This run uses the IHP SG13G2 PDK with a modified .lib file. The gates' delay, capacitance and power values were changed, so the results differ from those of the original IHP SG13G2. The other PDK files (.lef, .gds, wire RC) are unchanged.

File: src/rtl/hub75_capture.sv
// HUB75 panel-side receiver: rebuilds each shifted line and writes it into a capture RAM at {row, column}.
// Define HUB75_CAP_OE_STATS_EN to build the output-enable lit-time counter (oe_on_cycles / oe_stat_valid).
module hub75_capture #(
  parameter int COLS     = 64,
  parameter int ROW_BITS = 4
) (
  input  logic                              clk,
  input  logic                              rst,
  input  logic                              i_p_clk,
  input  logic                              i_p_lat,
  input  logic                              i_p_oe,
  input  logic [ROW_BITS-1:0]               i_p_addr,
  input  logic [2:0]                        i_p_rgb1,
  input  logic [2:0]                        i_p_rgb2,
  output logic                              o_wr_en,
  output logic [ROW_BITS+$clog2(COLS)-1:0]  o_wr_addr,
  output logic [5:0]                        o_wr_data,
  output logic                              o_row_done,
  output logic                              o_frame_done,
  output logic                              o_overrun,
  output logic                              o_lat_drop,
  output logic [15:0]                       o_oe_on_cycles,
  output logic                              o_oe_stat_valid
);

  localparam int COL_BITS = $clog2(COLS);
  localparam int AW       = ROW_BITS + COL_BITS;
  localparam int SW       = ROW_BITS + 8;
  localparam logic [SW-1:0]       SYNC_RST = {1'b1, {(SW-1){1'b0}}};
  localparam logic [COL_BITS-1:0] COL_MAX  = COL_BITS'(COLS - 1);

  typedef enum logic [0:0] {
    ST_IDLE  = 1'b0,
    ST_WRITE = 1'b1
  } state_t;

  logic [SW-1:0]       r_sync1;
  logic [SW-1:0]       r_sync2;
  logic                r_clk_d;
  logic                r_lat_d;
  logic                w_clk_s;
  logic                w_lat_s;
  logic [ROW_BITS-1:0] w_addr_s;
  logic [5:0]          w_pix;
  logic                w_clk_rise;
  logic                w_lat_fall;
  logic                w_accept;

  logic [5:0]          r_shift [COLS];
  logic [5:0]          r_hold  [COLS];
  logic [COL_BITS-1:0] r_col;
  logic [COL_BITS-1:0] w_col_base;
  logic                r_full;
  logic                w_full_base;
  logic [ROW_BITS-1:0] r_row;

  state_t              r_state;
  state_t              w_state_nxt;
  logic [COL_BITS-1:0] r_c;
  logic [COL_BITS-1:0] w_c_nxt;
  logic                r_wr_en;
  logic                w_wr_en_nxt;
  logic [AW-1:0]       r_wr_addr;
  logic [AW-1:0]       w_wr_addr_nxt;
  logic [5:0]          r_wr_data;
  logic [5:0]          w_wr_data_nxt;
  logic                r_row_done;
  logic                w_row_done_nxt;
  logic                r_frame_done;
  logic                w_frame_done_nxt;
  logic                r_overrun;
  logic                r_lat_drop;

  // Two sync flops on every panel input; p_clk resets high so no false rising edge follows reset.
  always_ff @(posedge clk) begin
    if (rst) begin
      r_sync1 <= SYNC_RST;
      r_sync2 <= SYNC_RST;
      r_clk_d <= 1'b1;
      r_lat_d <= 1'b0;
    end else begin
      r_sync1 <= {i_p_clk, i_p_lat, i_p_addr, i_p_rgb2, i_p_rgb1};
      r_sync2 <= r_sync1;
      r_clk_d <= w_clk_s;
      r_lat_d <= w_lat_s;
    end
  end

  assign w_clk_s    = r_sync2[SW-1];
  assign w_lat_s    = r_sync2[SW-2];
  assign w_addr_s   = r_sync2[6 +: ROW_BITS];
  assign w_pix      = r_sync2[5:0];
  assign w_clk_rise = w_clk_s & ~r_clk_d;
  assign w_lat_fall = ~w_lat_s & r_lat_d;
  // r_wr_en still high means the last column is on the bus; the line is not finished yet.
  assign w_accept   = w_lat_fall & (r_state == ST_IDLE) & ~r_wr_en;

  // A pixel arriving with the latch belongs to the new line, so the column base restarts first.
  assign w_col_base  = w_lat_fall ? {COL_BITS{1'b0}} : r_col;
  assign w_full_base = w_lat_fall ? 1'b0 : r_full;

  // Column counter, full-line tracking and sticky overrun flag.
  always_ff @(posedge clk) begin
    if (rst) begin
      r_col     <= {COL_BITS{1'b0}};
      r_full    <= 1'b0;
      r_overrun <= 1'b0;
    end else if (w_clk_rise) begin
      r_col     <= w_col_base + COL_BITS'(1);
      r_full    <= w_full_base | (w_col_base == COL_MAX);
      r_overrun <= r_overrun | w_full_base;
    end else if (w_lat_fall) begin
      r_col  <= {COL_BITS{1'b0}};
      r_full <= 1'b0;
    end
  end

  // Pixel buffers keep their contents across reset and short lines.
  always_ff @(posedge clk) begin
    if (w_clk_rise) begin
      r_shift[w_col_base] <= w_pix;
    end
    if (w_accept) begin
      r_hold <= r_shift;
    end
  end

  // Row capture and sticky latch-drop flag.
  always_ff @(posedge clk) begin
    if (rst) begin
      r_row      <= {ROW_BITS{1'b0}};
      r_lat_drop <= 1'b0;
    end else begin
      if (w_accept) begin
        r_row <= w_addr_s;
      end
      if (w_lat_fall && !w_accept) begin
        r_lat_drop <= 1'b1;
      end
    end
  end

  // Write FSM state and registered RAM-port outputs.
  always_ff @(posedge clk) begin
    if (rst) begin
      r_state      <= ST_IDLE;
      r_c          <= {COL_BITS{1'b0}};
      r_wr_en      <= 1'b0;
      r_wr_addr    <= {AW{1'b0}};
      r_wr_data    <= 6'd0;
      r_row_done   <= 1'b0;
      r_frame_done <= 1'b0;
    end else begin
      r_state      <= w_state_nxt;
      r_c          <= w_c_nxt;
      r_wr_en      <= w_wr_en_nxt;
      r_wr_addr    <= w_wr_addr_nxt;
      r_wr_data    <= w_wr_data_nxt;
      r_row_done   <= w_row_done_nxt;
      r_frame_done <= w_frame_done_nxt;
    end
  end

  // Outputs are computed one cycle ahead; column 0 comes straight from the shift buffer being copied.
  always_comb begin
    w_state_nxt      = r_state;
    w_c_nxt          = r_c;
    w_wr_en_nxt      = 1'b0;
    w_wr_addr_nxt    = {AW{1'b0}};
    w_wr_data_nxt    = 6'd0;
    w_row_done_nxt   = 1'b0;
    w_frame_done_nxt = 1'b0;
    case (r_state)
      ST_IDLE: begin
        if (w_accept) begin
          w_state_nxt   = ST_WRITE;
          w_c_nxt       = COL_BITS'(1);
          w_wr_en_nxt   = 1'b1;
          w_wr_addr_nxt = {w_addr_s, {COL_BITS{1'b0}}};
          w_wr_data_nxt = r_shift[0];
        end else begin
          w_c_nxt = {COL_BITS{1'b0}};
        end
      end
      ST_WRITE: begin
        w_wr_en_nxt   = 1'b1;
        w_wr_addr_nxt = {r_row, r_c};
        w_wr_data_nxt = r_hold[r_c];
        if (r_c == COL_MAX) begin
          w_state_nxt      = ST_IDLE;
          w_c_nxt          = {COL_BITS{1'b0}};
          w_row_done_nxt   = 1'b1;
          w_frame_done_nxt = &r_row;
        end else begin
          w_c_nxt = r_c + COL_BITS'(1);
        end
      end
      default: begin
        w_state_nxt = ST_IDLE;
        w_c_nxt     = {COL_BITS{1'b0}};
      end
    endcase
  end

  assign o_wr_en      = r_wr_en;
  assign o_wr_addr    = r_wr_addr;
  assign o_wr_data    = r_wr_data;
  assign o_row_done   = r_row_done;
  assign o_frame_done = r_frame_done;
  assign o_overrun    = r_overrun;
  assign o_lat_drop   = r_lat_drop;

`ifdef HUB75_CAP_OE_STATS_EN
  logic        r_oe_s1;
  logic        r_oe_s2;
  logic [15:0] r_oe_cnt;
  logic [15:0] r_oe_on;
  logic        r_oe_valid;

  // Lit-time counter: counts synced p_oe low cycles, reported and restarted on every latch.
  always_ff @(posedge clk) begin
    if (rst) begin
      r_oe_s1    <= 1'b0;
      r_oe_s2    <= 1'b0;
      r_oe_cnt   <= 16'd0;
      r_oe_on    <= 16'd0;
      r_oe_valid <= 1'b0;
    end else begin
      r_oe_s1    <= i_p_oe;
      r_oe_s2    <= r_oe_s1;
      r_oe_valid <= w_lat_fall;
      if (w_lat_fall) begin
        r_oe_on  <= r_oe_cnt;
        r_oe_cnt <= 16'd0;
      end else if (!r_oe_s2 && (r_oe_cnt != 16'hFFFF)) begin
        r_oe_cnt <= r_oe_cnt + 16'd1;
      end
    end
  end

  assign o_oe_on_cycles  = r_oe_on;
  assign o_oe_stat_valid = r_oe_valid;
`else
  logic w_unused_oe;

  assign w_unused_oe     = i_p_oe;
  assign o_oe_on_cycles  = 16'd0;
  assign o_oe_stat_valid = 1'b0;
`endif

endmodule

File: config.mk
export PLATFORM = ihp-sg13g2
export DESIGN_NAME = hub75_capture
export DESIGN_NICKNAME = d
export VERILOG_FILES = /design/src/rtl/hub75_capture.sv
export SDC_FILE = /design/constraint.sdc
export NUM_CORES = 1
export LEC_CHECK = 0
export BUFFER_PORTS_ARGS = -buffer_cell sg13g2_buf_2
export CAP_MARGIN = 0
export CORE_MARGIN = 30
export CORE_UTILIZATION = 30
export CTS_BUF_LIST = sg13g2_buf_4
export DETAILED_ROUTE_END_ITERATION = 8
export GPL_TIMING_DRIVEN = 1
export LIB_FILES = /design/modified/sg13g2_stdcell_typ_1p20V_25C.lib
export PLACE_DENSITY = 0.5
export SYNTH_ARGS = -nofsm -noshare
export SYNTH_HDL_FRONTEND = slang
export SYNTH_SLANG_ARGS = --single-unit
File: constraint.sdc
create_clock -name clk -period 2.3 [get_ports clk]
set_clock_uncertainty 0.2 [all_clocks]
set_input_delay 0.46 -clock clk [delete_from_list [all_inputs] [get_ports clk]]
set_output_delay 0.46 -clock clk [all_outputs]
set_load 0.005 [all_outputs]
File: ihp-sg13g2_excerpts/config.mk
# From ihp-sg13g2/config.mk (excerpt)
# A value set with ?= is a default, which the design's own settings replace.
export DONT_USE_CELLS += \
sg13g2_lgcp_1 \
sg13g2_sighold \
sg13g2_slgcp_1 \
sg13g2_dfrbp_2
export IO_PLACER_V ?= Metal2
export IO_PLACER_H ?= Metal3
export MIN_ROUTING_LAYER    ?= Metal2
export MAX_ROUTING_LAYER    ?= Metal5
File: ihp-sg13g2_excerpts/tech.lef
# From ihp-sg13g2/lef/sg13g2_tech.lef (excerpt)
LAYER Metal2
  TYPE ROUTING ;
  DIRECTION VERTICAL ;
  PITCH 0.48 ;
  WIDTH 0.20 ;
END Metal2
LAYER Metal3
  TYPE ROUTING ;
  DIRECTION HORIZONTAL ;
  PITCH 0.42 ;
  WIDTH 0.20 ;
END Metal3
LAYER Metal4
  TYPE ROUTING ;
  DIRECTION VERTICAL ;
  PITCH 0.48 ;
  WIDTH 0.20 ;
END Metal4
LAYER Metal5
  TYPE ROUTING ;
  DIRECTION HORIZONTAL ;
  PITCH 0.42 ;
  WIDTH 0.20 ;
END Metal5
# From ihp-sg13g2/lef/sg13g2_stdcell.lef (excerpt)
SITE CoreSite
  CLASS CORE ;
  SIZE 0.48 BY 3.78 ;
END CoreSite
File: ihp-sg13g2_excerpts/setRC.tcl
# From ihp-sg13g2/setRC.tcl (excerpt)
# kohm/um and pF/um, for estimates until the routed wires are extracted.
set_layer_rc -layer Metal2 -resistance 2.53519E-03 -capacitance 1.69121E-04
set_layer_rc -layer Metal3 -resistance 1.54329E-03 -capacitance 1.82832E-04
set_layer_rc -layer Metal4 -resistance 6.31424E-04 -capacitance 1.66454E-04
set_layer_rc -layer Metal5 -resistance 6.84051E-04 -capacitance 8.57431E-05
set_wire_rc -signal -resistance 2.07259E-03 -capacitance 1.73072E-04
set_wire_rc -clock -resistance 2.48603E-03 -capacitance 1.44812E-04
File: ihp-sg13g2_excerpts/modified/cells.lib
/* Modified .lib (not the original IHP SG13G2 values) */
/* Excerpt of the modified library that the flow read. It holds, for a selection of cell families,
   the type with the most instances after synthesis of the first run. Some cells of the worst setup
   path after layout of the first run are included. Delay tables are given for some arcs of that
   path, cut to the rows and columns near its slews and loads. Of an arc's conditions, only those
   that set its delay on the path are kept. The other tables are samples, cut to their first index
   points. Other cells, attributes and tables are omitted. */
/* /design/modified/sg13g2_stdcell_typ_1p20V_25C.lib (modified) */
library (sg13g2_stdcell_typ_1p20V_25C) {
  delay_model : table_lookup;
  capacitive_load_unit (1,pf);
  leakage_power_unit : "1pW";
  time_unit : "1ns";
  voltage_unit : "1V";
  nom_voltage : 1.2;
  power_lut_template (POWER_7x7ds1) {
    variable_1 : input_transition_time;
    variable_2 : total_output_net_capacitance;
  }
  lu_table_template (TIMING_DELAY_7x7ds1) {
    variable_1 : input_net_transition;
    variable_2 : total_output_net_capacitance;
  }
  power_lut_template (passive_POWER_7x1ds1) {
    variable_1 : input_transition_time;
  }
  cell (sg13g2_a21o_1) {
    area : 12.7008;
    pin (X) {
      direction : "output";
      function : "((A1*A2)+B1)";
      timing () {
        related_pin : "A2";
        timing_sense : positive_unate;
        timing_type : combinational;
        when : "!B1";
        cell_rise (TIMING_DELAY_7x7ds1) {
          index_1 ("0.0186, 0.0966");
          index_2 ("0.001, 0.0234");
          values ( \
            "0.129577, 0.237575", \
            "0.180404, 0.289051" \
          );
        }
      }
    }
    pin (A1) {
      direction : "input";
      capacitance : 0.00328827;
      rise_capacitance : 0.00327908;
      fall_capacitance : 0.00329748;
    }
    pin (A2) {
      direction : "input";
      capacitance : 0.00339688;
      rise_capacitance : 0.00345018;
      fall_capacitance : 0.00334357;
    }
    pin (B1) {
      direction : "input";
      capacitance : 0.00318427;
      rise_capacitance : 0.00326211;
      fall_capacitance : 0.00310645;
    }
  }
  cell (sg13g2_a21oi_1) {
    area : 9.072;
    cell_leakage_power : 88.1473;
    pin (Y) {
      direction : "output";
      function : "!((A1*A2)+B1)";
    }
    pin (A1) {
      direction : "input";
      capacitance : 0.00364684;
      rise_capacitance : 0.00361296;
      fall_capacitance : 0.00368072;
    }
    pin (A2) {
      direction : "input";
      capacitance : 0.00368988;
      rise_capacitance : 0.00374594;
      fall_capacitance : 0.00363382;
    }
    pin (B1) {
      direction : "input";
      capacitance : 0.00348273;
      rise_capacitance : 0.00356805;
      fall_capacitance : 0.00339743;
    }
  }
  cell (sg13g2_a221oi_1) {
    area : 14.5152;
    pin (Y) {
      direction : "output";
      function : "!((A1*A2)+(B1*B2)+C1)";
      timing () {
        related_pin : "B1";
        timing_sense : negative_unate;
        timing_type : combinational;
        when : "(A1 * !A2 * B2 * !C1)";
        cell_rise (TIMING_DELAY_7x7ds1) {
          index_1 ("0.0966, 0.174");
          index_2 ("0.0234, 0.039, 0.0648");
          values ( \
            "0.498704, 0.710076, 1.05857", \
            "0.538433, 0.750336, 1.09937" \
          );
        }
      }
    }
    pin (A1) {
      direction : "input";
      capacitance : 0.00358953;
      rise_capacitance : 0.00355891;
      fall_capacitance : 0.00362014;
    }
    pin (A2) {
      direction : "input";
      capacitance : 0.00363299;
      rise_capacitance : 0.00369142;
      fall_capacitance : 0.00357457;
    }
    pin (B1) {
      direction : "input";
      capacitance : 0.00353868;
      rise_capacitance : 0.00352861;
      fall_capacitance : 0.00354875;
    }
    pin (B2) {
      direction : "input";
      capacitance : 0.00365491;
      rise_capacitance : 0.00373315;
      fall_capacitance : 0.00357669;
    }
    pin (C1) {
      direction : "input";
      capacitance : 0.00345564;
      rise_capacitance : 0.00354938;
      fall_capacitance : 0.0033619;
    }
  }
  cell (sg13g2_a22oi_1) {
    area : 10.8486;
    pin (Y) {
      direction : "output";
      function : "!((A1*A2)+(B1*B2))";
      timing () {
        related_pin : "B1";
        timing_sense : negative_unate;
        timing_type : combinational;
        when : "(A1 * !A2)";
        cell_fall (TIMING_DELAY_7x7ds1) {
          index_1 ("0.3294, 0.6408");
          index_2 ("0.001, 0.0234");
          values ( \
            "0.155988, 0.387251", \
            "0.19765, 0.510514" \
          );
        }
      }
    }
    pin (A1) {
      direction : "input";
      capacitance : 0.00375537;
      rise_capacitance : 0.00372749;
      fall_capacitance : 0.00378325;
    }
    pin (A2) {
      direction : "input";
      capacitance : 0.00374578;
      rise_capacitance : 0.00380794;
      fall_capacitance : 0.00368364;
    }
    pin (B1) {
      direction : "input";
      capacitance : 0.00367582;
      rise_capacitance : 0.00384181;
      fall_capacitance : 0.00350985;
    }
    pin (B2) {
      direction : "input";
      capacitance : 0.00364862;
      rise_capacitance : 0.00372534;
      fall_capacitance : 0.00357192;
    }
  }
  cell (sg13g2_and2_1) {
    area : 9.072;
    cell_leakage_power : 85.3182;
    pin (X) {
      direction : "output";
      function : "(A*B)";
    }
    pin (A) {
      direction : "input";
      capacitance : 0.00305107;
      rise_capacitance : 0.00305324;
      fall_capacitance : 0.00304889;
    }
    pin (B) {
      direction : "input";
      capacitance : 0.00304334;
      rise_capacitance : 0.0031074;
      fall_capacitance : 0.00297929;
    }
  }
  cell (sg13g2_and2_2) {
    area : 10.8864;
    pin (X) {
      direction : "output";
      function : "(A*B)";
      timing () {
        related_pin : "A";
        timing_sense : positive_unate;
        timing_type : combinational;
        cell_fall (TIMING_DELAY_7x7ds1) {
          index_1 ("0.0186, 0.0966, 0.174");
          index_2 ("0.001, 0.0468, 0.078");
          values ( \
            "0.0969111, 0.185976, 0.235102", \
            "0.149942, 0.240474, 0.289872", \
            "0.186325, 0.279697, 0.329007" \
          );
        }
      }
    }
    pin (A) {
      direction : "input";
      capacitance : 0.00304637;
      rise_capacitance : 0.00305117;
      fall_capacitance : 0.00304156;
    }
    pin (B) {
      direction : "input";
      capacitance : 0.00306386;
      rise_capacitance : 0.00313369;
      fall_capacitance : 0.00299404;
    }
  }
  cell (sg13g2_buf_1) {
    area : 7.2576;
    cell_leakage_power : 41.9205;
    pin (X) {
      direction : "output";
      function : "A";
      internal_power () {
        related_pin : "A";
        rise_power (POWER_7x7ds1) {
          index_1 ("0.0186, 0.0966");
          index_2 ("0.001, 0.0234");
          values ( \
            "0.00457154, 0.00489954", \
            "0.00435444, 0.00462329" \
          );
        }
      }
    }
    pin (A) {
      direction : "input";
      capacitance : 0.00312348;
      rise_capacitance : 0.00316397;
      fall_capacitance : 0.00308299;
    }
  }
  cell (sg13g2_buf_8) {
    area : 23.5872;
    pin (X) {
      direction : "output";
      function : "A";
      timing () {
        related_pin : "A";
        timing_sense : positive_unate;
        timing_type : combinational;
        cell_fall (TIMING_DELAY_7x7ds1) {
          index_1 ("0.0186, 0.0966, 0.174");
          index_2 ("0.001, 0.1872, 0.312");
          values ( \
            "0.06178, 0.126012, 0.161016", \
            "0.098194, 0.163612, 0.198674", \
            "0.122438, 0.189977, 0.225054" \
          );
        }
      }
    }
    pin (A) {
      direction : "input";
      capacitance : 0.0118208;
      rise_capacitance : 0.0120182;
      fall_capacitance : 0.0116234;
    }
  }
  cell (sg13g2_dfrbpq_1) {
    area : 48.9888;
    cell_leakage_power : 188.891;
    pin (Q) {
      direction : "output";
      function : "IQ";
    }
    pin (CLK) {
      direction : "input";
      capacitance : 0.0034898;
      rise_capacitance : 0.00374138;
      fall_capacitance : 0.00319628;
      internal_power () {
        rise_power (passive_POWER_7x1ds1) {
          index_1 ("0.0186, 0.0966, 0.174");
          values ( \
            "0.0108259, 0.0104473, 0.0104732" \
          );
        }
      }
    }
    pin (D) {
      direction : "input";
      capacitance : 0.00178872;
      rise_capacitance : 0.00177601;
      fall_capacitance : 0.00180145;
    }
    pin (RESET_B) {
      direction : "input";
      capacitance : 0.00640919;
      rise_capacitance : 0.0064217;
      fall_capacitance : 0.00639876;
    }
    ff (IQ,IQN) {
      clear : "RESET_B'";
      clocked_on : "CLK";
      next_state : "D";
    }
  }
  cell (sg13g2_dfrbpq_2) {
    area : 50.8032;
    pin (Q) {
      direction : "output";
      function : "IQ";
      timing () {
        related_pin : "CLK";
        timing_sense : non_unate;
        timing_type : rising_edge;
        cell_fall (TIMING_DELAY_7x7ds1) {
          index_1 ("0.0186, 0.0966");
          index_2 ("0.001, 0.0468, 0.078");
          values ( \
            "0.226843, 0.31167, 0.35935", \
            "0.277947, 0.362677, 0.410409" \
          );
        }
      }
    }
    pin (CLK) {
      direction : "input";
      capacitance : 0.00350162;
      rise_capacitance : 0.00375363;
      fall_capacitance : 0.00320759;
    }
    pin (D) {
      direction : "input";
      capacitance : 0.00179333;
      rise_capacitance : 0.0017808;
      fall_capacitance : 0.00180588;
    }
    pin (RESET_B) {
      direction : "input";
      capacitance : 0.00646471;
      rise_capacitance : 0.00647776;
      fall_capacitance : 0.00645383;
    }
    ff (IQ,IQN) {
      clear : "RESET_B'";
      clocked_on : "CLK";
      next_state : "D";
    }
  }
  cell (sg13g2_inv_1) {
    area : 5.4432;
    cell_leakage_power : 26.4613;
    pin (Y) {
      direction : "output";
      function : "!(A)";
      timing () {
        related_pin : "A";
        timing_sense : negative_unate;
        timing_type : combinational;
        cell_rise (TIMING_DELAY_7x7ds1) {
          index_1 ("0.0186, 0.0966, 0.174");
          index_2 ("0.001, 0.0234, 0.039");
          values ( \
            "0.0232381, 0.0959335, 0.144795", \
            "0.0450117, 0.143938, 0.194746", \
            "0.055889, 0.181964, 0.238698" \
          );
        }
      }
    }
    pin (A) {
      direction : "input";
      capacitance : 0.00392841;
      rise_capacitance : 0.0039993;
      fall_capacitance : 0.00385752;
    }
  }
  cell (sg13g2_mux2_1) {
    area : 18.144;
    cell_leakage_power : 133.023;
    pin (X) {
      direction : "output";
      function : "(!S*A0)+(S*A1)";
      timing () {
        related_pin : "A0";
        timing_sense : positive_unate;
        timing_type : combinational;
        cell_rise (TIMING_DELAY_7x7ds1) {
          index_1 ("0.0186, 0.0966");
          index_2 ("0.001, 0.0234, 0.039");
          values ( \
            "0.0762072, 0.144328, 0.187146", \
            "0.110464, 0.178905, 0.221816" \
          );
        }
      }
      internal_power () {
        related_pin : "S";
        rise_power (POWER_7x7ds1) {
          index_1 ("0.0186, 0.0966, 0.174");
          index_2 ("0.001, 0.0234, 0.039");
          values ( \
            "0.00816909, 0.00851163, 0.00853638", \
            "0.00808689, 0.00841206, 0.00846462", \
            "0.00805881, 0.00832026, 0.0083757" \
          );
        }
      }
    }
    pin (A0) {
      direction : "input";
      capacitance : 0.00286397;
      rise_capacitance : 0.0029077;
      fall_capacitance : 0.00282022;
    }
    pin (A1) {
      direction : "input";
      capacitance : 0.00297115;
      rise_capacitance : 0.00301471;
      fall_capacitance : 0.00292759;
    }
    pin (S) {
      direction : "input";
      capacitance : 0.00520182;
      rise_capacitance : 0.00524949;
      fall_capacitance : 0.00515415;
    }
  }
  cell (sg13g2_nand2b_1) {
    area : 9.072;
    cell_leakage_power : 73.3123;
    pin (Y) {
      direction : "output";
      function : "!(!A_N*B)";
      timing () {
        related_pin : "A_N";
        timing_sense : positive_unate;
        timing_type : combinational;
        cell_rise (TIMING_DELAY_7x7ds1) {
          index_1 ("0.0186, 0.0966");
          index_2 ("0.001, 0.0234, 0.039");
          values ( \
            "0.0447973, 0.101104, 0.138532", \
            "0.0734793, 0.130277, 0.167866" \
          );
        }
      }
    }
    pin (A_N) {
      direction : "input";
      capacitance : 0.00311663;
      rise_capacitance : 0.00315822;
      fall_capacitance : 0.00307504;
    }
    pin (B) {
      direction : "input";
      capacitance : 0.00420526;
      rise_capacitance : 0.00436976;
      fall_capacitance : 0.00404079;
    }
  }
  cell (sg13g2_nor2b_1) {
    area : 9.072;
    cell_leakage_power : 45.5903;
    pin (Y) {
      direction : "output";
      function : "!(A+!B_N)";
      timing () {
        related_pin : "A";
        timing_sense : negative_unate;
        timing_type : combinational;
        cell_rise (TIMING_DELAY_7x7ds1) {
          index_1 ("0.0186, 0.0966");
          index_2 ("0.001, 0.0234");
          values ( \
            "0.0370881, 0.176492", \
            "0.0611668, 0.213528" \
          );
        }
      }
    }
    pin (A) {
      direction : "input";
      capacitance : 0.00385899;
      rise_capacitance : 0.00395654;
      fall_capacitance : 0.00376145;
    }
    pin (B_N) {
      direction : "input";
      capacitance : 0.00299103;
      rise_capacitance : 0.00303089;
      fall_capacitance : 0.00295118;
    }
  }
  cell (sg13g2_o21ai_1) {
    area : 9.072;
    cell_leakage_power : 58.2544;
    pin (Y) {
      direction : "output";
      function : "!((A1+A2)*B1)";
      timing () {
        related_pin : "A1";
        timing_sense : negative_unate;
        timing_type : combinational;
        cell_rise (TIMING_DELAY_7x7ds1) {
          index_1 ("0.0186, 0.0966, 0.174");
          index_2 ("0.001, 0.0234");
          values ( \
            "0.0648363, 0.216918", \
            "0.0924879, 0.248351", \
            "0.110467, 0.275252" \
          );
        }
      }
    }
    pin (A1) {
      direction : "input";
      capacitance : 0.00458531;
      rise_capacitance : 0.00471128;
      fall_capacitance : 0.00445933;
    }
    pin (A2) {
      direction : "input";
      capacitance : 0.00454322;
      rise_capacitance : 0.00479745;
      fall_capacitance : 0.00428898;
    }
    pin (B1) {
      direction : "input";
      capacitance : 0.0043651;
      rise_capacitance : 0.00448748;
      fall_capacitance : 0.00424271;
    }
  }
  cell (sg13g2_or2_1) {
    area : 9.072;
    cell_leakage_power : 41.3622;
    pin (X) {
      direction : "output";
      function : "(A+B)";
      timing () {
        related_pin : "A";
        timing_sense : positive_unate;
        timing_type : combinational;
        cell_rise (TIMING_DELAY_7x7ds1) {
          index_1 ("0.0186, 0.0966");
          index_2 ("0.001, 0.0234");
          values ( \
            "0.0569304, 0.123564", \
            "0.0944657, 0.161628" \
          );
        }
      }
    }
    pin (A) {
      direction : "input";
      capacitance : 0.00308594;
      rise_capacitance : 0.00307413;
      fall_capacitance : 0.00309774;
    }
    pin (B) {
      direction : "input";
      capacitance : 0.0028714;
      rise_capacitance : 0.0029362;
      fall_capacitance : 0.00280659;
    }
  }
  cell (sg13g2_tiehi) {
    area : 7.2576;
    cell_leakage_power : 42.9689;
    pin (L_HI) {
      direction : "output";
      function : "1";
    }
  }
  cell (sg13g2_xnor2_1) {
    area : 14.5152;
    cell_leakage_power : 142.18;
    pin (Y) {
      direction : "output";
      function : "!(A^B)";
      timing () {
        related_pin : "A";
        timing_sense : non_unate;
        timing_type : combinational;
        cell_rise (TIMING_DELAY_7x7ds1) {
          index_1 ("0.0186, 0.0966");
          index_2 ("0.001, 0.0234");
          values ( \
            "0.0745227, 0.255389", \
            "0.112255, 0.299459" \
          );
        }
      }
    }
    pin (A) {
      direction : "input";
      capacitance : 0.00781429;
      rise_capacitance : 0.00786042;
      fall_capacitance : 0.00776815;
    }
    pin (B) {
      direction : "input";
      capacitance : 0.00707275;
      rise_capacitance : 0.00710236;
      fall_capacitance : 0.00704314;
    }
  }
}
Results with the modified .lib:
## Word-level counts from Yosys, hierarchy flattened

Index checks and enable logic that the tools add are counted.

- Muxes and demuxes: 22
- $lt $le $gt $ge: 3
- Bitwise gates (word level): 13
- Reduce and logical (&&, ||, !) cells: 6
- $add $sub $neg: 2
- Eq/ne operators: 2

Operators by type and width:

| kind | count |
|---|---|
| 384-bit bitwise mux | 1 |
| 6-bit 2-to-1 mux | 7 |
| 6-bit binary-select mux with 6-bit select | 1 |
| 6-bit demux with 6-bit select | 1 |
| 6-bit one-hot mux with 2 select lines | 2 |
| 10-bit one-hot mux with 2 select lines | 1 |
| 7-bit greater-or-equal comparator (second input constant) | 2 |
| 6-bit inverter with 7-bit output | 2 |
| 6-bit by 1-bit adder with 6-bit output (second input constant) | 2 |
| 6-bit == test (second input constant) | 2 |
| 10-bit 2-to-1 mux | 1 |
| 7-bit by 1-bit < comparator with 1-bit output (second input constant) | 1 |
| 1-bit 2-to-1 mux | 6 |
| 1-bit inverter | 5 |
| 1-bit AND | 4 |
| 1-bit one-hot mux with 2 select lines | 2 |
| 4-bit AND reduction | 1 |
| 3-bit OR reduction | 1 |
| 1-bit logical AND | 2 |
| 1-bit bitwise OR | 2 |
| 2-bit OR reduction | 1 |
| 1-bit zero test | 1 |

- Flip-flop bits (word level): 833
- Input bits: 15
- Output and inout bits: 38
- Word-level logic and storage cells: 192

## Logic depth before layout (Yosys ltp)

Gate-level depths: netlist of the first run.

- Depth after elaboration: 9
- Gate-level depth with buffers: 10
- Mapped depth without buffers: 6

## Least setup slack after synthesis of the first run

No wires, ideal clock.

- Path kind: input to register
- Start: input port rst
- End: register r_wr_data[4], in the netlist o_wr_data[4]
- Library setup time: 0.167 ns
- Buffers on the path: 3
- Data arrival time: 1.532 ns
- Path slack: 0.402 ns
- Stages: 9
- Data required time: 1.933 ns
- Path through: buf_8 > nor2b_1 > buf_2 > nand2b_1 > buf_4 > a221oi_1 > a221oi_1 > a221oi_1 > a21o_1

RTL lines:

| element | line | RTL |
|---|---|---|
| from (decl) | 8 | `input logic rst,` |
| to (signal assigned) | 158 | `r_wr_data <= w_wr_data_nxt;` |
| to (decl) | 65 | `logic [5:0] r_wr_data;` |

## Worst setup path after layout of the first run

- Start: register r_c[3]
- End: register r_wr_data[0], in the netlist o_wr_data[0]

- Cells in the longest elaborated chain, start to end: 5

Ends and longest elaborated chain:

| element | line | RTL |
|---|---|---|
| from (decl) | 59 | `logic [COL_BITS-1:0] r_c;` |
| from (signal assigned) | 147 | `r_c <= {COL_BITS{1'b0}};` |
| from (signal assigned) | 155 | `r_c <= w_c_nxt;` |
| 6-bit inverter with 7-bit output (not written as such) | 188 | `w_wr_data_nxt = r_hold[r_c];` |
| 6-bit binary-select mux with 6-bit select | 188 |  |
| 6-bit 2-to-1 mux (not written as such) (2 in series) | 188 |  |
| 6-bit one-hot mux with 2 select lines | 173 | `case (r_state)` |

Every way passes these cells. The select of a mux whose other input is x is not followed.
A chain may end at the register's enable or synchronous reset.

## The excerpt's cells in the synthesized netlist of the first run

Cells by type:

| library cell | count | area (µm²) |
|---|---|---|
| dfrbpq_1 | 833 | 40807.7 |
| mux2_1 | 787 | 14279.3 |
| buf_1 | 83 | 602.4 |
| nand2b_1 | 59 | 535.2 |
| o21ai_1 | 55 | 499.0 |
| nor2b_1 | 38 | 344.7 |
| a21oi_1 | 34 | 308.4 |
| a221oi_1 | 30 | 435.5 |
| and2_1 | 18 | 163.3 |
| or2_1 | 17 | 154.2 |
| buf_8 | 15 | 353.8 |
| a22oi_1 | 13 | 141.0 |
| inv_1 | 7 | 38.1 |
| xnor2_1 | 6 | 87.1 |
| a21o_1 | 6 | 76.2 |
| tiehi | 1 | 7.3 |
| types not in the excerpt (22) | 308 | 5096.6 |
| all cells | 2310 | 63929.9 |

## Slew, load and delay along the final worst setup path of the first run

With extracted wires. A load is pins plus wire; the timer also models wire resistance, so a delay can differ from the table's value at that load.

- Path kind: register to register
- Launch clock arrival: 0.6413 ns

Arc by arc:

| library cell | pins | edges | wire delay to the input (ns) | slew at the input (ns) | fanout | output load (pF) | cell delay (ns) | arrival at the output (ns) |
|---|---|---|---|---|---|---|---|---|
| dfrbpq_2 | CLK to Q | rise to fall | 0.0000 | 0.0535 | 2 | 0.0251 | 0.2942 | 0.9355 |
| buf_8 | A to X | fall to fall | 0.0002 | 0.0693 | 4 | 0.0286 | 0.0948 | 1.0306 |
| and2_2 | A to X | fall to fall | 0.0010 | 0.0267 | 2 | 0.0297 | 0.1582 | 1.1897 |
| buf_8 | A to X | fall to fall | 0.0002 | 0.0832 | 3 | 0.0337 | 0.1032 | 1.2932 |
| buf_8 | A to X | fall to fall | 0.0005 | 0.0288 | 3 | 0.0140 | 0.0710 | 1.3646 |
| a221oi_1 | A2 to Y | fall to rise | 0.0001 | 0.0207 | 1 | 0.0140 | 0.3606 | 1.7253 |
| a22oi_1 | B1 to Y | rise to fall | 0.0003 | 0.3585 | 1 | 0.0046 | 0.1978 | 1.9235 |
| a221oi_1 | B1 to Y | fall to rise | 0.0000 | 0.1497 | 1 | 0.0239 | 0.5323 | 2.4558 |
| buf_2 | A to X | rise to rise | 0.0009 | 0.5469 | 1 | 0.0047 | 0.1893 | 2.6460 |
| a21o_1 | A2 to X | rise to rise | 0.0000 | 0.0431 | 1 | 0.0029 | 0.1548 | 2.8009 |

- Data arrival time: 2.8009 ns
- Data required time: 2.5918 ns
- Path slack: -0.2091 ns

Results with the modified .lib:
==> impl_results.md, run 1 <==
- Drt via density: 5.34
- Io pins: 53
- Vias in the first global route: 21100
- #FFs+latches synth: 833
- Gr usage total: 5.42%
- CTS tree: done
- Initial antenna violation count: 1
- Critical Path, Cell by Cell: buf_8 > and2_2 > buf_8 > buf_8 > a221oi_1 > a22oi_1 > a221oi_1 > buf_2 > a21o_1
- Global-route wire length before repair: 167000 um
- Failing checks: fanout limit, setup timing
- Crit path top cell by count: buf_8
- Die X: 522 um
- Pwr Density: 350 nW/um2
- Synth Flop Type: dfrbpq_1
- RSZ-0062 raised after global routing: yes
- Yosys Warn Count: 1
- Critical Path Max Stage Delay: 530 ps
- Most common cell in the synthesized netlist: dfrbpq_1
- Max_cap viols: 0
- Setup TNS: -683 ps
- Initial core utilization: 30.1%
- CP max FO: 4
- Vias: 19100
- # H-tree levels: 5
- Layout cell share with drive strength beyond 1: 12.4%
- Final ANT Viol Nets: 0
- Worst min path class: register to register
- Clock buffer depth: 4
- Cell taking the most area after synthesis: dfrbpq_1
- # rows: 122
- Total CTS buffers: 175
- Req. time, crit path: 2590 ps
- Largest net degree at the start of global routing: 17
- Clk root buf: buf_4
- Minimum clock period after layout: 2510 ps
- Worst-skew pair later-pin latency: 650 ps
- Final Util: 35.4%
- Placer Congestion: 0.457
- Setup ws final: -209 ps
- Critical path data arrival time: 2800 ps
- Area Growth Syn to Fin: 17.7%
- CP delay by family, top: compound AO/OA/AOI/OAI gates
- Grt total ovfl: 0
- Synth Cell Area: 63900 um2
- Slew margin rel.: 66.7%
- Maximum clock rate: 0.399 GHz
- Peak supply drop: 6.80 mV
- Antenna cells: 0
- Yosys top cell area share: 63.8%
- Period utilisation layout: 109%
- DRC viols: 0
- Final hold vios: 0
- Nets@finish: 3514
- Number of distinct library cells after synthesis: 38
- Drt wl/cell: 32.0 um
- Seq/Total Area, Yosys: 63.8%
- Outcome: finished, violations left
- Static leakage: 6.38 uW
- Worst setup EP type: register
- Setup crit start kind: register
- Reg clk slew, reported paths: 50 ps
- Class of the most critical setup path: register to register
- Max-fanout violation count: 1
- Final setup violation count: 5
- DRT iter0 DRCs: 676
- Clk sink count: 833
- Final WL: 114000 um
- Worst Max-Slew Pin Slew: 834 ps
- Post-synth top cells: dfrbpq_1 (833), mux2_1 (787), buf_1 (83), mux4_1 (73), buf_2 (62)
- Core region area: 213000 um2
- WHS: 140 ps
- Die area: 272000 um2
- Slew Viols, Final: 0
- Crit path max-delay cell type: a221oi_1
- Crit path buf inv count: 4
- DR pass1 iterations: 4
- Post-synthesis cell count: 2310
- Hpwl dp: 82900 um
- Port Buffers: 34
- Area contributors post-synth: dfrbpq_1 (64%), mux2_1 (22%), mux4_1 (4.4%), buf_1 (0.94%), buf_2 (0.88%)
- Die Y: 522 um
- Well Taps: 0
- Post-Syn Area per Cell: 27.7 um2
## cell usage in the layout, fill, tap and decap left out, types with 6 or more instances in the layout
| cell | count |
|---|---|
| nor2b_1 | 37 |
| nand2b_1 | 58 |
| inv_2 | 11 |
| a21oi_1 | 24 |
| nor2_1 | 30 |
| a22oi_1 | 13 |
| dlygate4sd3_1 | 13 |
| nor2_2 | 29 |
| a221oi_1 | 30 |
| inv_1 | 64 |
| a21oi_2 | 10 |
| mux2_1 | 783 |
| buf_4 | 206 |
| a21o_1 | 6 |
| nor3_1 | 7 |
| mux4_1 | 73 |
| dfrbpq_1 | 830 |
| or2_1 | 17 |
| buf_1 | 148 |
| tielo | 17 |
| tiehi | 833 |
| and2_1 | 17 |
| o21ai_1 | 55 |
| buf_8 | 55 |
| buf_2 | 108 |
| nand2_1 | 50 |
| xnor2_1 | 6 |
## where the power goes
part,internal [uW],switching [uW],total (uW)
sequential,19200,38.4,19200
clock,2370,4160,6540
combinational,191,398,589
total,21700,4600,26300
## worst reg2reg max path: stages, from the launching register on
cell and delay (ps):
dfrbpq_2 290, buf_8 100, and2_2 160, buf_8 100, buf_8 70, a221oi_1 360, a22oi_1 200, a221oi_1 530
buf_2 190, a21o_1 150
## path summary, 6_finish.rpt
path | slack (ps) | from | end | depth (start not counted)
max reg2reg | -210 | r_c[3]$_SDFF_PP0_ | o_wr_data[0]$_SDFF_PP0_ | 9
min reg2reg | 140 | r_sync1[3]$_SDFF_PP0_ | r_sync2[3]$_SDFF_PP0_ | 1
max | -210 | r_c[3]$_SDFF_PP0_ | o_wr_data[0]$_SDFF_PP0_ | 9
min | 140 | r_sync1[3]$_SDFF_PP0_ | r_sync2[3]$_SDFF_PP0_ | 1
## cell families after synthesis
logic type / Yosys count / synth area share, %
AO/OA/AOI/OAI: 138 / 2.28
XOR/XNOR: 10 / 0.227
buffers and inverters: 199 / 3.21
flip-flops: 833 / 63.8
multiplexers: 860 / 26.7
other: 2 / 0.0227
AND/OR/NAND/NOR: 268 / 3.74
## metal layers
metal / global-route usage [%] / share of wire (%) / vias up / wire length, um
Metal5: 0 / 0.018 / - / 21
Metal4: 0 / 0.65 / 2 / 747
Metal3: 9.31 / 46 / 93 / 52800
Metal2: 12.6 / 53 / 8369 / 60600
Metal1: - / - / 10600 / -
## metrics by stage
stage                     power (uW)  area [um2]  worst slack [ps]  instances
after floorplan                19900       70100               402       3158
after global placement         20100       71600              -492       3296
after detailed placement       20100       71600              -437       3296
after CTS                      26500       75100              -199       3566
after global routing           27100       75200              -332       3567
final                          26300       75200              -209       3567
## cell type report
| cell class | count | area (um2) |
|---|---|---|
| Tie cell | 850 | 6170 |
| Sequential cell | 833 | 40800 |
| Clock inverter | 68 | 390 |
| Multi-Input combinational cell | 1276 | 21100 |
| Clock buffer | 177 | 2570 |
| Inverter | 7 | 38.1 |
| Fill cell | 13100 | 137000 |
| Timing Repair Buffer | 356 | 4120 |
## flip-flops by register name, summed over array words and instances, names as in the netlist, 4 cells and up
name,flops
o_wr_data,6
r_sync2,12
r_sync1,12
r_shift,384
o_wr_addr,10
r_c,6
r_row,4
r_col,6
r_hold,384
## repair_timing
| action | in CTS | in global routing |
|---|---|---|
| setup endpoints to repair | 6 | 19 |
| pin swaps | 14 | 13 |
| setup buffers | 12 | 1 |
| hold endpoints to repair | 14 | 0 |
| hold buffers | 13 | 0 |
| resized for setup | 40 | 21 |
Note: power is estimated with default switching activity, not from simulation.
==> run 2: changes to the inputs <==
Settings changed: CORE_ASPECT_RATIO set to 0.5.
Results with the modified .lib:
==> run 2 against run 1 <==
Effect of this change: the run ends with fanout limit unresolved; worst setup slack better by 220 ps; global-route usage down 0.15 points; power down 0.15%; cell area about the same; clock power about the same; combinational power about the same; non-clock buffer count up 4; die area up 1.2%; critical path depth unchanged; via count up 1.1%; critical path type unchanged; largest cell class unchanged; highest routed layer unchanged.
==> impl_results.md, run 2 (same netlist as run 1, synthesis figures left out) <==
- Gr usage total: 5.26% (-0.15 points)
- Worst setup EP type: register
- Die X: 713 um (+37%)
- Clk root buf: buf_4
- Global routing usage on Metal3: 9.45% (+0.14 points)
- Req. time, crit path: 2590 ps (about the same)
- Setup crit start kind: register
- DRC viols: 0 (unchanged)
- Drt via density: 5.42 (+1.4%)
- Initial antenna violation count: 1 (unchanged)
- Logic pwr share: 2.3% (about the same)
- GR peak layer: Metal2
- Tot Pwr: 26300 uW (-0.15%)
- Max_cap viols: 0 (unchanged)
- # H-tree levels: 5 (unchanged)
- Placer Congestion: 0.462 (+1.1%)
- Minimum clock period after layout: 2290 ps (-220 ps)
- Total CTS buffers: 169 (-3.4%)
- Worst-skew pair later-pin latency: 670 ps (+20 ps)
- Worst min path class: register to register
- Metal4 Track Usage GR: 0% (unchanged)
- Well Taps: 0 (unchanged)
- Clk sink count: 833 (unchanged)
- Grt total ovfl: 0 (unchanged)
- Slew Viols, Final: 0 (unchanged)
- Worst Max-Slew Pin Slew: 582 ps (-252 ps)
- RSZ-0062 raised after global routing: yes
- Global-route wire length before repair: 167000 um (-0.34%)
- Antenna cells: 0 (unchanged)
- Die Y: 386 um (-26%)
- Die area: 275000 um2 (+1.2%)
- # rows: 86 (-30%)
- Vias in the first global route: 21700 (+2.7%)
- Core region area: 212000 um2 (-0.31%)
- Reg power frac: 73.0% (about the same)
- WL Metal3: 55100 um (+4.5%)
- DR pass1 iterations: 6 (+2)
- CTS tree: done
- Metal2 track demand over resource: 11.8% (-0.84 points)
- Vias: 19300 (+1.1%)
- Largest net degree at the start of global routing: 17 (unchanged)
- Area Growth Syn to Fin: 17.6% (about the same)
- Clock buffer depth: 4 (unchanged)
- Reg clk slew, reported paths: 60 ps (about the same)
- Class of the most critical setup path: register to register
- Port Buffers: 34 (unchanged)
- Nets@finish: 3512 (-0.057%)
- Dpl cell area: 71500 um2 (-0.12%)
- DRT iter0 DRCs: 679 (+0.44%)
- Io pins: 53 (unchanged)
- Final hold vios: 0 (unchanged)
- Critical path data arrival time: 2580 ps (-220 ps)
- Power share of the clock group: 24.8% (about the same)
- Layout cell share with drive strength beyond 1: 12.3% (-0.11 points)
- Max-fanout violation count: 1 (unchanged)
- Slew margin rel.: 76.8% (+10 points)
- Final WL: 113000 um (-0.88%)
- Pre-CTS setup slack: -396 ps (+40.1 ps)
- P_int: 21700 uW (about the same)
- Setup ws final: 10.6 ps (+220 ps)
- Period utilisation layout: 99.5% (-9.6 points)
- Sw frac: 17.4% (-0.060 points)
- Peak supply drop: 4.58 mV (-33%)
- Static leakage: 6.37 uW (-0.25%)
- Drt wl/cell: 31.8 um (-0.65%)
- Top flop regs: r_hold x384, r_shift x384
- Cell area after layout: 75200 um2 (about the same)
- Hpwl dp: 83100 um (+0.29%)
- Metal2 WL: 57400 um (-5.2%)
- Failing checks: fanout limit
- Pwr Density: 350 nW/um2 (about the same)
- Most frequent cells in the layout: tiehi (833), dfrbpq_1 (830), mux2_1 (781)
- Most common cell after layout, fill and taps aside: tiehi
- Final ANT Viol Nets: 0 (unchanged)
- Initial core utilization: 30.1% (+0.095 points)
- Final setup violation count: 0 (-5)
- Outcome: finished, violations left
- Maximum clock rate: 0.437 GHz (+9.6%)
- Psw: 4580 uW (-0.49%)
- DR WL Metal4: 567 um (-24%)
- CP max FO: 8 (+4)
-- run 2: cell type report --
cell class | count | area [um2]
Fill cell | 13000 | 137000
Sequential cell | 833 | 40800
Multi-Input combinational cell | 1276 | 21100
Tie cell | 850 | 6170
Timing Repair Buffer | 360 | 4120
Clock buffer | 177 | 2570
Clock inverter | 56 | 330
Inverter | 7 | 38.1
-- run 2: power groups by stage --
stage	combinational, uW	sequential, uW	clock, uW
2_1_floorplan	429	19500	0
3_3_place_gp	559	19500	0
3_5_place_dp	558	19500	0
4_1_cts	576	19200	6690
5_1_grt	664	19100	7270
6_report	592	19200	6510
-- run 2: path summary, 6_finish.rpt --
path	endpoint	cells past startpoint	from	slack [ps]
setup / recovery	o_wr_data[5]$_SDFF_PP0_	9	r_c[0]$_SDFF_PP0_	10
hold / removal	r_sync2[2]$_SDFF_PP0_	1	r_sync1[2]$_SDFF_PP0_	130
hold reg to reg	r_sync2[2]$_SDFF_PP0_	1	r_sync1[2]$_SDFF_PP0_	130
setup reg to reg	o_wr_data[5]$_SDFF_PP0_	9	r_c[0]$_SDFF_PP0_	10
-- run 2: worst max-delay path: stages, from the launching register on --
cell and delay, ps:
dfrbpq_2 290, buf_8 100, buf_4 120, buf_8 90, o21ai_1 70, a221oi_1 260, a221oi_1 330, buf_2 150
a221oi_1 220, a21o_1 280
-- run 2: through the flow --
stage	std cells	utilization, %	setup TNS [ps]	hold slack [ps]
after floorplan	3158	-	0	125
after global placement	3296	33.7	-2880	129
after detailed placement	3297	33.7	-3950	129
after CTS	3548	35.3	-136	55.5
after global routing	3559	35.5	-510	35.6
final	3559	35.5	0	129
-- run 2: per-layer routing --
| layer | vias to the layer above | share of wire [%] |
|---|---|---|
| Metal2 | 8593 | 51 |
| Metal4 | 6 | 0.50 |
| Metal5 | - | 0.026 |
| Metal1 | 10600 | - |
| Metal3 | 93 | 49 |
-- run 2: timing repair --
item / in CTS / in global routing
hold buffers: 13 / 2
endpoints found under the hold margin: 19 / 2
pin swaps: 11 / 28
gates cloned: 0 / 0
setup buffers: 7 / 9
resized for setup: 29 / 36
endpoints found under the setup margin: 36 / 35
==> run 3: changes to the inputs <==
Settings changed: SETUP_SLACK_MARGIN set to 0.4.
Results with the modified .lib:
==> run 3 against run 2 <==
Effect of this change: the flow finishes with violations (fanout limit, setup timing); combinational power increased by 2%; maximum frequency shrank 2.0%; hold slack improved by 3.0 ps; cell area rose by 1.6%; non-clock buffer count is 58 higher; via count is 1.2% higher; cell count grew 1.6%; first-iteration DRC count is 0.44% higher; largest power group unchanged.
==> impl_results.md, run 3 (same netlist as run 1, synthesis figures left out) <==
- Worst-skew pair later-pin latency: 660 ps (about the same)
- Global-route wire length before repair: 168000 um (+0.91%)
- Die X: 713 um (unchanged)
- DR pass1 iterations: 6 (unchanged)
- # H-tree levels: 5 (unchanged)
- Failing checks: fanout limit, setup timing
- Sw frac: 17.4% (-0.027 points)
- Initial core utilization: 30.1% (unchanged)
- Io pins: 53 (unchanged)
- Most common cell after layout, fill and taps aside: tiehi
- Class of the most critical setup path: register to register
- Req. time, crit path: 2590 ps (about the same)
- Worst setup EP type: register
- Drt via density: 5.39 (-0.45%)
- Placer Congestion: 0.462 (unchanged)
- Worst min path class: register to register
- P_int: 21700 uW (about the same)
- Drt wl/cell: 31.5 um (-0.76%)
- Reg clk slew, reported paths: 60 ps (about the same)
- Well Taps: 0 (unchanged)
- Minimum clock period after layout: 2340 ps (+47.0 ps)
- Static leakage: 6.32 uW (-0.75%)
- Tot Pwr: 26300 uW (about the same)
- Vias in the first global route: 21900 (+0.91%)
- DRC viols: 0 (unchanged)
- Hpwl dp: 83100 um (unchanged)
- Area Growth Syn to Fin: 19.5%
- R2R Setup Slk: -40 ps (-50 ps)
- Period utilisation layout: 102% (+2.0 points)
- Layout cell share with drive strength beyond 1: 14.7% (+2.3 points)
- Critical path data arrival time: 2630 ps (+50 ps)
- Clk root buf: buf_4
- Most frequent cells in the layout: tiehi (833), dfrbpq_1 (825), mux2_1 (780)
- # rows: 86 (unchanged)
- Dpl cell area: 71500 um2 (unchanged)
- Max-fanout violation count: 1 (unchanged)
- Core region area: 212000 um2 (unchanged)
- Worst Max-Slew Pin Slew: 579 ps (-2.71 ps)
- Grt total ovfl: 0 (unchanged)
- Initial antenna violation count: 1 (unchanged)
- Total CTS buffers: 169 (unchanged)
- Logic pwr share: 2.3% (about the same)
- Cell area after layout: 76400 um2 (+1.6%)
- Pwr Density: 344 nW/um2 (-1.6%)
- Outcome: finished, violations left
- Slew Viols, Final: 0 (unchanged)
- Slew margin rel.: 76.9% (+0.11 points)
- Peak supply drop: 4.52 mV (-1.2%)
- Antenna cells: 0 (unchanged)
- Final Util: 36.0% (+0.58 points)
- Largest net degree at the start of global routing: 17 (unchanged)
- Power share of the clock group: 24.7% (about the same)
- Final hold vios: 0 (unchanged)
- Final ANT Viol Nets: 0 (unchanged)
- Psw: 4570 uW (-0.15%)
- RSZ-0062 raised after global routing: yes
- DRT iter0 DRCs: 682 (+0.44%)
- Die area: 275000 um2 (unchanged)
- Top flop regs: r_hold x384, r_shift x384
- Final WL: 114000 um (+0.86%)
- CP max FO: 8 (unchanged)
- Port Buffers: 34 (unchanged)
- Setup crit start kind: register
- Fill cells: 12900 (-0.53%)
- Maximum clock rate: 0.428 GHz (-2.0%)
- Clk sink count: 833 (unchanged)
- Clock buffer depth: 4 (unchanged)
- Die Y: 386 um (unchanged)
- Pre-CTS setup slack: -396 ps (unchanged)
- Reg power frac: 73.0% (about the same)
- CTS tree: done
- Vias: 19500 (+1.2%)
- Max_cap viols: 0 (unchanged)
- WHS: 132 ps (+2.95 ps)
- Final setup violation count: 1 (+1)
- Gr usage total: 5.30% (+0.039 points)
- Nets@finish: 3570 (+1.7%)
- Setup ws final: -36.4 ps (-47.0 ps)
run 3: critical path: stages, from the launching register on:
cell and delay [ps]:
dfrbpq_2 300, buf_8 110, buf_4 130, buf_8 90, nand2b_1 50, o21ai_1 60, a221oi_1 180, a221oi_1 520
buf_2 190, a221oi_1 90, a21o_1 270
run 3: worst paths after layout:
check                   startpoint  cells after the start                 endpoint
max              r_c[0]$_SDFF_PP0_                     10  o_wr_data[5]$_SDFF_PP0_
min          r_sync1[2]$_SDFF_PP0_                      1    r_sync2[2]$_SDFF_PP0_
max reg2reg      r_c[0]$_SDFF_PP0_                     10  o_wr_data[5]$_SDFF_PP0_
min reg2reg  r_sync1[2]$_SDFF_PP0_                      1    r_sync2[2]$_SDFF_PP0_
run 3: what timing repair did:
item / 4_1_cts / 5_1_grt
hold buffers: 13 / 2
pin swaps: 46 / 24
hold endpoints to repair: 19 / 2
setup buffers: 57 / 15
gates resized for setup: 95 / 41
setup endpoints to repair: 581 / 271
run 3: cell type report:
| class | count | area (um2) | share of cell area, % |
|---|---|---|---|
| Sequential cell | 833 | 40800 | 53.4 |
| Multi-Input combinational cell | 1276 | 21300 | 27.8 |
| Tie cell | 850 | 6170 | 8.07 |
| Timing Repair Buffer | 418 | 5230 | 6.84 |
| Clock buffer | 177 | 2570 | 3.36 |
| Clock inverter | 56 | 330 | 0.432 |
| Inverter | 7 | 39.9 | 0.0522 |
run 3: stage by stage:
step,setup TNS (ps),instances
global route,-543,3617
finish,-36.4,3617
global placement,-2880,3296
CTS,-110,3600
floorplan,0,3158
detailed placement,-3950,3297
run 3: power groups by stage:
stage / logic [uW] / clock network (uW) / registers [uW]
final: 603 / 6500 / 19200
after global routing: 677 / 7270 / 19100
after CTS: 585 / 6690 / 19200
after detailed placement: 558 / 0 / 19500
after global placement: 559 / 0 / 19500
after floorplan: 429 / 0 / 19500
run 3: routing by layer:
metal / track usage (%) / routed length (um) / part of all wire (%) / vias up
Metal4: 0 / 1730 / 1.5 / 4
Metal5: 0 / 36 / 0.032 / -
Metal3: 9.48 / 55300 / 48 / 139
Metal2: 11.9 / 57100 / 50 / 8665
Metal1: - / - / - / 10700
